### src/rtl/k12a_lcd_sequencer_if.sv
// Host-side write port and LCD pin bundle of the character-LCD sequencer.
// The host drives wr_*; the sequencer drives status and LCD pins.
interface k12a_lcd_sequencer_if;
  logic       wr_valid;
  logic       wr_rs;
  logic [7:0] wr_data;
  logic       wr_ready;
  logic       busy;
  logic       init_done;
  logic       lcd_rs;
  logic       lcd_rw;
  logic       lcd_en;
  logic [7:0] lcd_data;

  modport master (
    output wr_valid, wr_rs, wr_data,
    input  wr_ready, busy, init_done, lcd_rs, lcd_rw, lcd_en, lcd_data
  );

  modport slave (
    input  wr_valid, wr_rs, wr_data,
    output wr_ready, busy, init_done, lcd_rs, lcd_rw, lcd_en, lcd_data
  );
endinterface

### src/rtl/k12a_lcd_sequencer.sv
// HD44780 byte sequencer: small FIFO, built-in power-up init, and timed
// setup / enable / hold / post-command wait driven by one shared down-counter.
//
//   state    | meaning
//   PWRUP    | power-up delay before the first init command
//   INIT     | load next init byte (rs=0) from the fixed list
//   IDLE     | pop a queued byte once init is done
//   SETUP    | rs/data stable, lcd_en low
//   ENABLE   | lcd_en high
//   HOLD     | lcd_en low, data held
//   WAIT     | post-command execution time (long for clear/home)
module k12a_lcd_sequencer #(
  parameter int SETUP_CYCLES = 1,
  parameter int EN_CYCLES    = 4,
  parameter int HOLD_CYCLES  = 1,
  parameter int WAIT_SHORT   = 40,
  parameter int WAIT_LONG    = 1600,
  parameter int INIT_WAIT    = 15000,
  parameter int FIFO_DEPTH   = 4
) (
  input logic                   cpu_clock,
  input logic                   reset_n,
  k12a_lcd_sequencer_if.slave   bus
);

  localparam int MAX_A = (SETUP_CYCLES > EN_CYCLES) ? SETUP_CYCLES : EN_CYCLES;
  localparam int MAX_B = (MAX_A > HOLD_CYCLES) ? MAX_A : HOLD_CYCLES;
  localparam int MAX_C = (MAX_B > WAIT_SHORT) ? MAX_B : WAIT_SHORT;
  localparam int MAX_D = (MAX_C > WAIT_LONG) ? MAX_C : WAIT_LONG;
  localparam int MAX_T = (MAX_D > INIT_WAIT) ? MAX_D : INIT_WAIT;
  localparam int CW    = $clog2(MAX_T + 1);
  localparam int AW    = $clog2(FIFO_DEPTH);
  localparam int NW    = AW + 1;

  typedef enum logic [2:0] {
    S_PWRUP, S_INIT, S_IDLE, S_SETUP, S_ENABLE, S_HOLD, S_WAIT
  } state_t;

  state_t        state_q, state_d;
  logic [CW-1:0] cnt_q, cnt_d;
  logic [2:0]    init_idx_q, init_idx_d;
  logic          init_done_q, init_done_d;
  logic          lcd_rs_q, lcd_rs_d;
  logic [7:0]    lcd_data_q, lcd_data_d;
  logic          lcd_en_q, lcd_en_d;

  logic [8:0]    mem [FIFO_DEPTH];
  logic [AW-1:0] wr_ptr_q, rd_ptr_q;
  logic [NW-1:0] count_q;

  logic       wr_ready, push, pop, long_wait;
  logic [8:0] head;
  logic [7:0] init_byte;

  assign wr_ready  = (count_q != NW'(FIFO_DEPTH));
  assign push      = bus.wr_valid & wr_ready;
  assign pop       = (state_q == S_IDLE) & init_done_q & (count_q != '0);
  assign head      = mem[rd_ptr_q];
  // Clear (0x01) and home (0x02/0x03) need the long execution time.
  assign long_wait = ~lcd_rs_q & (lcd_data_q[7:2] == 6'd0) & (lcd_data_q[1:0] != 2'd0);

  always_comb begin
    init_byte = 8'h01;
    case (init_idx_q[1:0])
      2'd0:    init_byte = 8'h38;
      2'd1:    init_byte = 8'h0C;
      2'd2:    init_byte = 8'h06;
      default: init_byte = 8'h01;
    endcase
  end

  always_comb begin
    state_d     = state_q;
    cnt_d       = (cnt_q != '0) ? cnt_q - 1'b1 : cnt_q;
    init_idx_d  = init_idx_q;
    init_done_d = init_done_q;
    lcd_rs_d    = lcd_rs_q;
    lcd_data_d  = lcd_data_q;
    case (state_q)
      S_PWRUP: if (cnt_q == '0) state_d = S_INIT;
      S_INIT: begin
        lcd_rs_d   = 1'b0;
        lcd_data_d = init_byte;
        init_idx_d = init_idx_q + 3'd1;
        cnt_d      = CW'(SETUP_CYCLES - 1);
        state_d    = S_SETUP;
      end
      S_IDLE: if (pop) begin
        lcd_rs_d   = head[8];
        lcd_data_d = head[7:0];
        cnt_d      = CW'(SETUP_CYCLES - 1);
        state_d    = S_SETUP;
      end
      S_SETUP: if (cnt_q == '0) begin
        cnt_d   = CW'(EN_CYCLES - 1);
        state_d = S_ENABLE;
      end
      S_ENABLE: if (cnt_q == '0) begin
        cnt_d   = CW'(HOLD_CYCLES - 1);
        state_d = S_HOLD;
      end
      S_HOLD: if (cnt_q == '0) begin
        cnt_d   = long_wait ? CW'(WAIT_LONG - 1) : CW'(WAIT_SHORT - 1);
        state_d = S_WAIT;
      end
      S_WAIT: if (cnt_q == '0) begin
        if (!init_done_q && (init_idx_q != 3'd4)) begin
          state_d = S_INIT;
        end else begin
          init_done_d = 1'b1;
          state_d     = S_IDLE;
        end
      end
      default: state_d = S_PWRUP;
    endcase
    lcd_en_d = (state_d == S_ENABLE);
  end

  always_ff @(posedge cpu_clock or negedge reset_n) begin
    if (!reset_n) begin
      state_q     <= S_PWRUP;
      cnt_q       <= CW'(INIT_WAIT - 1);
      init_idx_q  <= 3'd0;
      init_done_q <= 1'b0;
      lcd_rs_q    <= 1'b0;
      lcd_data_q  <= 8'h00;
      lcd_en_q    <= 1'b0;
    end else begin
      state_q     <= state_d;
      cnt_q       <= cnt_d;
      init_idx_q  <= init_idx_d;
      init_done_q <= init_done_d;
      lcd_rs_q    <= lcd_rs_d;
      lcd_data_q  <= lcd_data_d;
      lcd_en_q    <= lcd_en_d;
    end
  end

  always_ff @(posedge cpu_clock or negedge reset_n) begin
    if (!reset_n) begin
      wr_ptr_q <= '0;
      rd_ptr_q <= '0;
      count_q  <= '0;
    end else begin
      if (push) wr_ptr_q <= wr_ptr_q + 1'b1;
      if (pop)  rd_ptr_q <= rd_ptr_q + 1'b1;
      case ({push, pop})
        2'b10:   count_q <= count_q + 1'b1;
        2'b01:   count_q <= count_q - 1'b1;
        default: count_q <= count_q;
      endcase
    end
  end

  // Storage needs no reset: entries are only read after being written.
  always_ff @(posedge cpu_clock) begin
    if (push) mem[wr_ptr_q] <= {bus.wr_rs, bus.wr_data};
  end

  assign bus.wr_ready  = wr_ready;
  assign bus.busy      = (state_q != S_IDLE) | (count_q != '0);
  assign bus.init_done = init_done_q;
  assign bus.lcd_rs    = lcd_rs_q;
  assign bus.lcd_rw    = 1'b0;
  assign bus.lcd_en    = lcd_en_q;
  assign bus.lcd_data  = lcd_data_q;

endmodule
### src/flat_wrapper.sv
// flat-port wrapper written by rule: the top's interface ports become plain ports
module k12a_lcd_sequencer_flat 
#(
  parameter int SETUP_CYCLES = 1,
  parameter int EN_CYCLES    = 4,
  parameter int HOLD_CYCLES  = 1,
  parameter int WAIT_SHORT   = 40,
  parameter int WAIT_LONG    = 1600,
  parameter int INIT_WAIT    = 15000,
  parameter int FIFO_DEPTH   = 4
)
  (cpu_clock, reset_n, bus_wr_valid, bus_wr_rs, bus_wr_data, bus_wr_ready, bus_busy, bus_init_done, bus_lcd_rs, bus_lcd_rw, bus_lcd_en, bus_lcd_data);
  k12a_lcd_sequencer_if bus_i ();
  input logic cpu_clock;
  input logic reset_n;
  input wire logic [$bits(bus_i.wr_valid)-1:0] bus_wr_valid;
  input wire logic [$bits(bus_i.wr_rs)-1:0] bus_wr_rs;
  input wire logic [$bits(bus_i.wr_data)-1:0] bus_wr_data;
  output wire logic [$bits(bus_i.wr_ready)-1:0] bus_wr_ready;
  output wire logic [$bits(bus_i.busy)-1:0] bus_busy;
  output wire logic [$bits(bus_i.init_done)-1:0] bus_init_done;
  output wire logic [$bits(bus_i.lcd_rs)-1:0] bus_lcd_rs;
  output wire logic [$bits(bus_i.lcd_rw)-1:0] bus_lcd_rw;
  output wire logic [$bits(bus_i.lcd_en)-1:0] bus_lcd_en;
  output wire logic [$bits(bus_i.lcd_data)-1:0] bus_lcd_data;
  assign bus_i.wr_valid = bus_wr_valid;
  assign bus_i.wr_rs = bus_wr_rs;
  assign bus_i.wr_data = bus_wr_data;
  assign bus_wr_ready = bus_i.wr_ready;
  assign bus_busy = bus_i.busy;
  assign bus_init_done = bus_i.init_done;
  assign bus_lcd_rs = bus_i.lcd_rs;
  assign bus_lcd_rw = bus_i.lcd_rw;
  assign bus_lcd_en = bus_i.lcd_en;
  assign bus_lcd_data = bus_i.lcd_data;
  k12a_lcd_sequencer #(.SETUP_CYCLES(SETUP_CYCLES), .EN_CYCLES(EN_CYCLES), .HOLD_CYCLES(HOLD_CYCLES), .WAIT_SHORT(WAIT_SHORT), .WAIT_LONG(WAIT_LONG), .INIT_WAIT(INIT_WAIT), .FIFO_DEPTH(FIFO_DEPTH)) u_core (.cpu_clock(cpu_clock), .reset_n(reset_n), .bus(bus_i));
endmodule
### config.mk
export PLATFORM = asap7
export DESIGN_NAME = k12a_lcd_sequencer_flat
export DESIGN_NICKNAME = d
export VERILOG_FILES = /design/src/rtl/k12a_lcd_sequencer_if.sv /design/src/rtl/k12a_lcd_sequencer.sv /design/src/flat_wrapper.sv
export SDC_FILE = /design/constraint.sdc
export NUM_CORES = 1
export LEC_CHECK = 0
export BUFFER_PORTS_ARGS = -buffer_cell BUFx2_ASAP7_75t_R
export CAP_MARGIN = 20
export CELL_PAD_IN_SITES_DETAIL_PLACEMENT = 0
export CELL_PAD_IN_SITES_GLOBAL_PLACEMENT = 1
export CORE_ASPECT_RATIO = 0.9
export CORE_MARGIN = 1.2
export CORE_UTILIZATION = 53
export CORNER = BC
export DETAILED_ROUTE_END_ITERATION = 12
export GPL_TIMING_DRIVEN = 0
export PLACE_DENSITY_LB_ADDON = 0.12
export SETUP_SLACK_MARGIN = 40.0
export SLEW_MARGIN = 15
export SYNTH_ARGS = -nofsm -noshare
export SYNTH_HDL_FRONTEND = slang
export SYNTH_SLANG_ARGS = --single-unit
### constraint.sdc
# times in ps, capacitances in fF
create_clock -name cpu_clock -period 443 [get_ports cpu_clock]
set_input_delay 66.45 -clock cpu_clock [delete_from_list [all_inputs] [get_ports cpu_clock]]
set_output_delay 66.45 -clock cpu_clock [all_outputs]
set_load 0.5 [all_outputs]
* Word-level counts from Yosys, hierarchy flattened
Memories as Yosys holds them, arrays and structs flattened.
Index checks and enable logic that the tools add are counted.
** Operators by class
- Equal/unequal tests :: 15
- Add/sub/neg operators :: 6
- Multiplexer cells :: 23
- Bitwise logic cells :: 8
- Reduce and logical (&&, ||, !) cells :: 13
** Operators with widths (count)
- $mux W14 :: 5
- $pmux W14 S5 :: 1
- $pmux W3 S7 :: 1
- $mux W3 :: 6
- $pmux W6 S3 :: 1
- $pmux W8 S2 :: 1
- $logic_not A14 Y1 :: 1
- $reduce_bool A14 Y1 :: 1
- $sub A14 B1 Y14 const B :: 1
- $eq A3 B3 Y1 const B :: 4
- $mux W11 :: 1
- $mux W8 :: 1
- $add A3 B1 Y3 const B :: 2
- $eq A3 B2 Y1 const B :: 2
- $logic_not A6 Y1 :: 1
- $ne A3 B3 Y1 const B :: 2
- $pmux W3 S2 :: 1
- $reduce_bool A2 Y1 :: 3
- $and A1 B1 Y1 :: 5
- $add A2 B1 Y2 const B :: 2
- $eq A2 B1 Y1 const B :: 2
- $eq A2 B2 Y1 const B :: 2
- $eq A3 B1 Y1 const B :: 1
- $logic_not A3 Y1 :: 1
- 14 further kinds :: 17
** Storage, ports and cells
- Memories :: 1
- Output and inout port bits :: 14
- Bits in writable memories :: 36
- Word-level logic and storage cells :: 76
- Register bits :: 38
** Memory list
- u_core.mem :: words 4, bits a word 9, rd ports 1, clocked after memory_dff 0, wr ports 1, line k12a_lcd_sequencer.sv:47 : logic [8:0] mem [FIFO_DEPTH];

* Depth between registers and ports, before layout
Gate-level depths: netlist of the first run.
- Depth after elaboration :: 6
- Gate-level depth with buffers :: 7

* Worst setup path before layout of the first run
Ideal clock, no wire load.
- Path type :: flip-flop to flip-flop
- Start point :: register u_core.cnt_q[0]
- End point :: register u_core.cnt_q[10]
- Path buffers :: 0
- Clock period less this slack :: 205.2 ps
- Data arrival time :: 190.6 ps
- Setup time :: 14.6 ps
- Data required time :: 428.4 ps
- Slack :: 237.8 ps
- Stages on the path, launching flop included :: 6
- Cell sequence :: DFFASRHQNx1 -> AND5x2 -> AND5x2 -> AND3x4 -> AND5x2 -> AO21x2
** Between the ends
- Cells in the longest elaborated chain, start to end :: 4
- Elaborated cells on any way between the ends :: 9
- Classes of those cells :: add/sub (1); mux (6); reduce/logical (2)
** Ends and longest elaborated chain
- from (decl) :: line k12a_lcd_sequencer.sv:40 : logic [CW-1:0] cnt_q, cnt_d;
- from (signal assigned) :: line k12a_lcd_sequencer.sv:122 : cnt_q <= CW'(INIT_WAIT - 1);
- from (signal assigned) :: line k12a_lcd_sequencer.sv:130 : cnt_q <= cnt_d;
- $sub A14 B1 Y14 or $reduce_bool A14 Y1 (tied branches) :: line k12a_lcd_sequencer.sv:74 : cnt_d = (cnt_q != '0) ? cnt_q - 1'b1 : cnt_q;
- $mux W14 :: line k12a_lcd_sequencer.sv:74
- $mux W14, on equally long branches
- $pmux W14 S5 * :: line k12a_lcd_sequencer.sv:79 : case (state_q)
- via u_core.cnt_d[10] :: line k12a_lcd_sequencer.sv:40
Mark *: on every way through the listed nets, which the timed path passes. The rest lies on a longest branch.
A chain may end at the register's enable or synchronous reset.

* Worst setup path after layout of the first run
- Start point :: register u_core.state_q[2]
- End point :: output port bus_busy
** Between the ends
- Cells in the longest elaborated chain, start to end :: 2
** Ends and longest elaborated chain
- from (decl) :: line k12a_lcd_sequencer.sv:39 : state_t state_q, state_d;
- from (signal assigned) :: line k12a_lcd_sequencer.sv:129 : state_q <= state_d;
- $ne A3 B2 Y1 :: line k12a_lcd_sequencer.sv:161 : assign bus.busy = (state_q != S_IDLE) | (count_q != '0);
- $or A1 B1 Y1 :: line k12a_lcd_sequencer.sv:161
- to (decl) :: line flat_wrapper.sv:20 : output wire logic [$bits(bus_i.busy)-1:0] bus_busy;
No other way between the ends.

==> impl_metrics.toml, run 1 <==
[hold_path]
hp-class = "input pin to flip-flop"

[sta]
min_period_ps = 248
setup_violations = 0
clock-skew-final_ps = 3.31
maxSlewHeadroom_pct = 57.3
drv_slew = 0
fin_crit_sh_pct = 55.9
max_freq_ghz = 4.04
rsz0062_at_grt = "no"
tns_ps = 0
tightest_slew_ps = 137
fin_ws_ps = 195
hold_violations = 0

[finish]
area_delta_synth_final_pct = 14.0
layout_common_cells = "AO21x1, DFFASRHQNx1, TIEHIx1"
layout_commonest_cell = "AO21x1"
utilization_pct = 61.9
drive_gt1_share_pct = 31.3
antenna_cells = 0
num-fill-cells = 554
layout.cells.non_filler = 536
nNetsFinal = 473
ff_latch_area_um2 = 24.9
multi_input_comb_area_um2 = 26.3

[routing]
first_pass_iters = 2
wl_per_cell_um = 1.82
ant_nets = 0
vias = 3595
drt_iter0_markers = 40
routed_wl_um = 976
routed_via_density = 6.71
drc = 0

[setup_path]
cp_common_cell = "BUFx2"
path_cells = "BUFx2 > AND3x1 > NAND2x1 > BUFx2"
cp-start-kind = "flip-flop"
path_class = "flip-flop to output port"
critical_path_buf_inv_count = 2
cp.required_ps = 377
path_delay_family = "flip-flops"
critPathCaptureType = "output port"
crit_fanout = 10
slowest_delay_ps = 51
worstPathArrival_ps = 181
critPathSlowestCell = "DFFASRHQNx1"

[cts]
htree_levels = 3
cts_tree = "done"
holdBufCountCts = 0
cts_resized = 0
cts_buffers = 9
cts_setup_buffers = 0
cts.sinks = 74
cts_root_buf = "BUFx4"
clk_path_buf_depth = 2
worstSkewPairLatency_ps = 48
clk_pin_slew_ps = 20

[power_and_ir_drop]
p_int_uw = 612
comb_power_share_pct = 30.8
power-per-cell-area_nw_per_um2 = 14100
max-vdd-ir-drop_v = 0.00557
p_switching_uw = 267
switching_share_pct = 30.4
pwr-share-seq_pct = 44.5
clkPwrFrac_pct = 24.7
p_leak_nw = 36.3

[floorplan]
num_rows = 35
die_w_um = 13.1
core_area_um2 = 101
fp.dieH_um = 12.0
initial_core_util_pct = 54.3
num_io_pins = 26
dieArea_um2 = 157

[placement]
dp_slack_ps = 210
place_inst = 520
gp_congestion = 0.534
dp_hpwl_um = 706
numPortBuffers = 24

[global_route]
grt-ovfl-total = 0
grt_max_degree = 39
grt.total_usage_pct = 7.85
grt_pass1_wl_um = 1590
grt_pass1_vias = 3343

[synthesis]
synthCells = 389
synth-seq-cells = 74
seq_area_frac_synth_pct = 45.7
synth_warnings = 1
netlist_area_um2 = 54.5
avgSynthCellArea_um2 = 0.140
synth.distinct_cells = 32

[flow_run]
cap_violations = 0

[outcome]
outcome = "finished clean"
synth_stat cells:
library cell	n	area share (%)
DFFHQNx1	36	19
TIELOx1	1	0.080
XOR2x2	6	1.8
AO32x1	3	0.64
NAND2x2	3	0.80
NOR2x1	33	5.3
INVx2	1	0.11
AND2x2	15	2.4
TIEHIx1	1	0.080
AOI21x1	5	1.1
OR4x1	5	0.94
OR3x4	1	0.24
OAI21x1	4	0.86
AND3x4	1	0.37
AO21x1	54	8.7
AND4x1	5	0.94
BUFx2	13	1.7
XNOR2x2	15	4.4
OR5x1	1	0.21
BUFx3	7	1.1
OR3x1	12	1.9
AO21x2	4	0.75
INVx1	34	2.7
OA211x2	19	4.1
AND5x2	3	1.6
NAND2x1	27	4.3
AOI211x1	1	0.32
OA21x2	8	1.5
BUFx6f	1	0.27
DFFASRHQNx1	38	26
OR2x2	9	1.4
AND3x1	23	3.7
cells by family after synthesis:
group | count (synthesis) | synth area share [%]
flops | 74 | 45.7
compound gates | 98 | 17.9
xor+xnor | 21 | 6.17
other cells | 2 | 0.160
simple gates | 138 | 24.2
buf+inv | 56 | 5.96
metrics by stage:
step | hold WS (ps) | power [mW] | cell area, um^2
floorplan | 38.0 | 0.639 | 56.2
finish | 33.8 | 0.879 | 62.2
global placement | 39.1 | 0.666 | 60.0
global route | 32.2 | 0.905 | 62.2
detailed placement | 39.5 | 0.668 | 60.0
CTS | 33.6 | 0.881 | 62.2
metal layers:
layer	wire [um]	part of all wire (%)	track usage [%]	vias up
M1	-	-	-	1410
M2	403	41	19.7	1966
M3	456	47	14.6	193
M4	89	9.1	1.80	26
M5	27	2.8	2.47	0
M6	0	0	0	0
M7	0	0	0	-
final timing paths:
check	startpoint	endpoint	slack, ps	cells after the start
setup reg to reg	u_core.cnt_q[0]$_DFF_PN1_	u_core.cnt_q[4]$_DFF_PN1_	224	5
min in group asynchronous	reset_n	u_core.cnt_q[6]$_DFF_PN0_	40	1
setup / recovery	u_core.state_q[2]$_DFF_PN0_	bus_busy	195	4
max in group asynchronous	reset_n	u_core.cnt_q[0]$_DFF_PN1_	343	1
hold reg to reg	u_core.bus.lcd_data[0]$_DFFE_PN0P_	u_core.bus.lcd_data[0]$_DFFE_PN0P_	40	1
hold / removal	bus_wr_data[1]	u_core.mem[0][1]$_DFFE_PP_	34	2
worst register-to-register path: stages, from the launching register on:
cell and delay [ps]:
DFFASRHQNx1 56, AND5x2 40, AND5x2 37, AND3x4 25
AND5x2 33, AO21x2 14
registers in the layout, indices dropped and copies added (netlist names):
register,count
u_core.rd_ptr_q,2
u_core.bus.init_done,1
u_core.init_idx_q,3
u_core.mem,36
u_core.bus.lcd_rs,1
u_core.bus.lcd_en,1
u_core.cnt_q,14
u_core.bus.lcd_data,8
u_core.state_q,3
u_core.count_q,3
u_core.wr_ptr_q,2
area by class of cell:
| type | count | share of cell area [%] |
|---|---|---|
| multi-input combinational | 257 | 42.3 |
| sequential | 74 | 40.0 |
| tap | 70 | 3.28 |
| clock buffer | 12 | 3.07 |
| timing repair buffer | 24 | 2.81 |
| buffer | 21 | 2.74 |
| tie | 39 | 2.74 |
| inverter | 35 | 2.48 |
| clock inverter | 4 | 0.539 |
power groups by stage:
stage	sequential (mW)	clock (mW)	combinational, mW
final	0.391	0.217	0.271
after global routing	0.395	0.225	0.285
after CTS	0.391	0.218	0.271
after detailed placement	0.399	0	0.270
after global placement	0.399	0	0.267
after floorplan	0.394	0	0.245
Power figures use the tool's default switching activity.
==> run 2, diff against run 1 <==
- ABC_AREA: unset -> 1
- CORE_UTILIZATION: 53 -> 49
- clock period: 443 -> 230 ps (I/O delays scaled with it)
==> run 2 against run 1 <==
Net effect: first-iteration DRC count is 45% higher; final cell count rose by 15%; critical path type unchanged; core utilization up 0.18 points; sequential cell count unchanged; largest power group unchanged; worst setup slack worse by 160 ps.
==> impl_metrics.toml, run 2 <==
[setup_path]
critPathSlowestCell = "DFFASRHQNx1"
crit_fanout = 3
slowest_delay_ps = 44
path_class = "flip-flop to output port"
worstPathArrival_ps = 159
cp.required_ps = 196
critPathCaptureType = "output port"
path_cells = "BUFx6f > INVx8 > OR5x1 > BUFx3"
cp-start-kind = "flip-flop"

[routing]
m2_length_um = 496
drc = 0
m3_length_um = 483
wl_per_cell_um = 1.76
routed_via_density = 6.35
drt_iter0_markers = 58
first_pass_iters = 3
ant_nets = 0
wl_m4_um = 81
vias = 3899
routed_wl_um = 1080

[floorplan]
initial_core_util_pct = 50.7
num_io_pins = 26
core_area_um2 = 113
die_w_um = 13.8
fp.dieH_um = 12.7
num_rows = 37
dieArea_um2 = 175

[synthesis]
synthTopCellsByArea = "DFFASRHQNx1, DFFHQNx1, OA21x2, AO21x1, NAND2x1"
synthTopCellsByCount = "AO21x1, NAND2x1, INVx1"
avgSynthCellArea_um2 = 0.139
netlist_area_um2 = 57.4
synth-xor-area-share_pct = 4.47
synth_top_cell_area_share_pct = 25.1
synth_warnings = 1
seq_area_frac_synth_pct = 43.4
synth-simple-area-share_pct = 21.7
synth_top_cell_by_area = "DFFASRHQNx1"
synth-compound-area-share_pct = 23.4
synth-seq-cells = 74
synthAdderAreaFrac_pct = 0
async_flop_share_pct = 51.4
ys.flop_type = "DFFASRHQNx1"
synthCells = 412
synth.distinct_cells = 35
synth_comb_area_leader = "compound AO/OA/AOI/OAI gates"

[global_route]
grt_max_degree = 39
grt_pass1_vias = 3502
grt-ovfl-total = 0
grt_pass1_wl_um = 1740
grt.total_usage_pct = 7.84

[finish]
nNetsFinal = 547
top_register = "u_core.mem"
area_delta_synth_final_pct = 22.4
drive_gt1_share_pct = 38.9
layout.cells.non_filler = 614
stdcell_area_um2 = 70.3
layout_common_cells = "AO21x1, NAND2x1, OA21x2"
largest_reg_flops = 36
layout_commonest_cell = "AO21x1"
antenna_cells = 0

[placement]
dpl-instance-area_um2 = 63.1
dp_hpwl_um = 746
numPortBuffers = 24
gp_congestion = 0.539
place_inst = 547

[sta]
max_freq_ghz = 5.17
drv_slew = 0
clock-skew-final_ps = 2.94
tns_ps = 0
maxSlewHeadroom_pct = 56.7
setup_violations = 0
hold_violations = 0
tightest_slew_ps = 139
min_period_ps = 193
rsz0062_at_grt = "yes"
fin_crit_sh_pct = 84.1

[cts]
cts.sinks = 74
clk_pin_slew_ps = 19
cts_buffers = 9
cts_tree = "done"
worstSkewPairLatency_ps = 48
clk_path_buf_depth = 2
htree_levels = 3
cts_root_buf = "BUFx4"

[power_and_ir_drop]
power.total_mw = 1.68
power-per-cell-area_nw_per_um2 = 23900
p_leak_nw = 46.9
max-vdd-ir-drop_v = 0.00559

[flow_run]
cap_violations = 0

[outcome]
outcome = "finished clean"

[hold_path]
hp-class = "input pin to flip-flop"
[run 2: changes by cell type in the layout (fill, tap and decap cells not counted), moves of 16 or more]
cell	previous run	this run
AND3x1	23	7
OA21x2	8	43
NAND2x1	27	47
OA211x2	19	1
OAI21x1	4	20
BUFx3	7	40
[run 2: critical path, delay by kind of cell, from the launching register on]
family	cells	cell delay [ps]
flops	1	44
simple gates	1	31
buf+inv	3	36
[run 2: layer usage]
layer  vias to the layer above  global-route usage (%)  share of wire, %
M1                        1539                       -                 -
M3                         157                    13.8                45
M2                        2184                    20.1                46
M4                          19                    2.93               7.5
M7                           -                       0                 0
M5                           0                    1.81               1.6
M6                           0                       0                 0
[run 2: cell type report]
cell class / instances / area (um^2)
fill: 641 / 43.0
clock inverter: 5 / 0.379
multi-input combinational: 271 / 28.8
clock buffer: 11 / 1.15
sequential: 74 / 24.9
timing repair buffer: 75 / 6.97
buffer: 13 / 1.62
tie: 39 / 1.71
tap: 74 / 2.16
inverter: 52 / 2.57
[run 2: path summary, 6_finish.rpt]
kind | depth (start not counted) | endpoint | slack [ps] | start
worst max-delay path | 4 | bus_busy | 37 | u_core.count_q[2]$_DFFE_PN0P_
worst min-delay path | 2 | u_core.mem[1][0]$_DFFE_PP_ | 3 | bus_wr_data[0]
worst max register to register | 10 | u_core.bus.lcd_en$_DFF_PN0_ | 42 | u_core.state_q[1]$_DFF_PN0_
worst min register to register | 1 | u_core.bus.lcd_data[1]$_DFFE_PN0P_ | 40 | u_core.bus.lcd_data[1]$_DFFE_PN0P_
max in group asynchronous | 1 | u_core.cnt_q[1]$_DFF_PN1_ | 162 | reset_n
min in group asynchronous | 1 | u_core.cnt_q[6]$_DFF_PN0_ | 10 | reset_n
[run 2: kinds of logic (layout without fill, tap and decap cells)]
| family | Yosys count | after routing |
|---|---|---|
| other | 2 | 39 |
| xor gates and xnor gates | 16 | 16 |
| AOI/OAI and AO/OA | 131 | 131 |
| buffers and inverters | 65 | 156 |
| DFF | 74 | 74 |
| and+or+nand+nor | 124 | 124 |
[run 2: timing repair]
item                                    4_1_cts  5_1_grt
hold buffers                                  0        1
cloned                                        1        0
hold endpoints to repair                      0        1
gates resized for setup                       3       10
setup buffers                                33       16
pin swaps                                     9       12
endpoints found under the setup margin       66       44
[run 2: power breakdown]
group	leakage, nW	switching [mW]	total [mW]	internal [mW]
sequential	9.36	0.0914	0.728	0.636
combinational	36.4	0.277	0.648	0.371
clock	1.12	0.179	0.305	0.125
[run 2: per-stage QoR]
step	hold slack, ps	setup WS, ps	utilization [%]
final	3.24	36.5	62.0
after global routing	0.375	30.8	62.0
after CTS	1.96	34.2	60.4
after detailed placement	40.0	14.5	55.7
after global placement	40.1	16.1	55.7
after floorplan	8.71	31.5	-
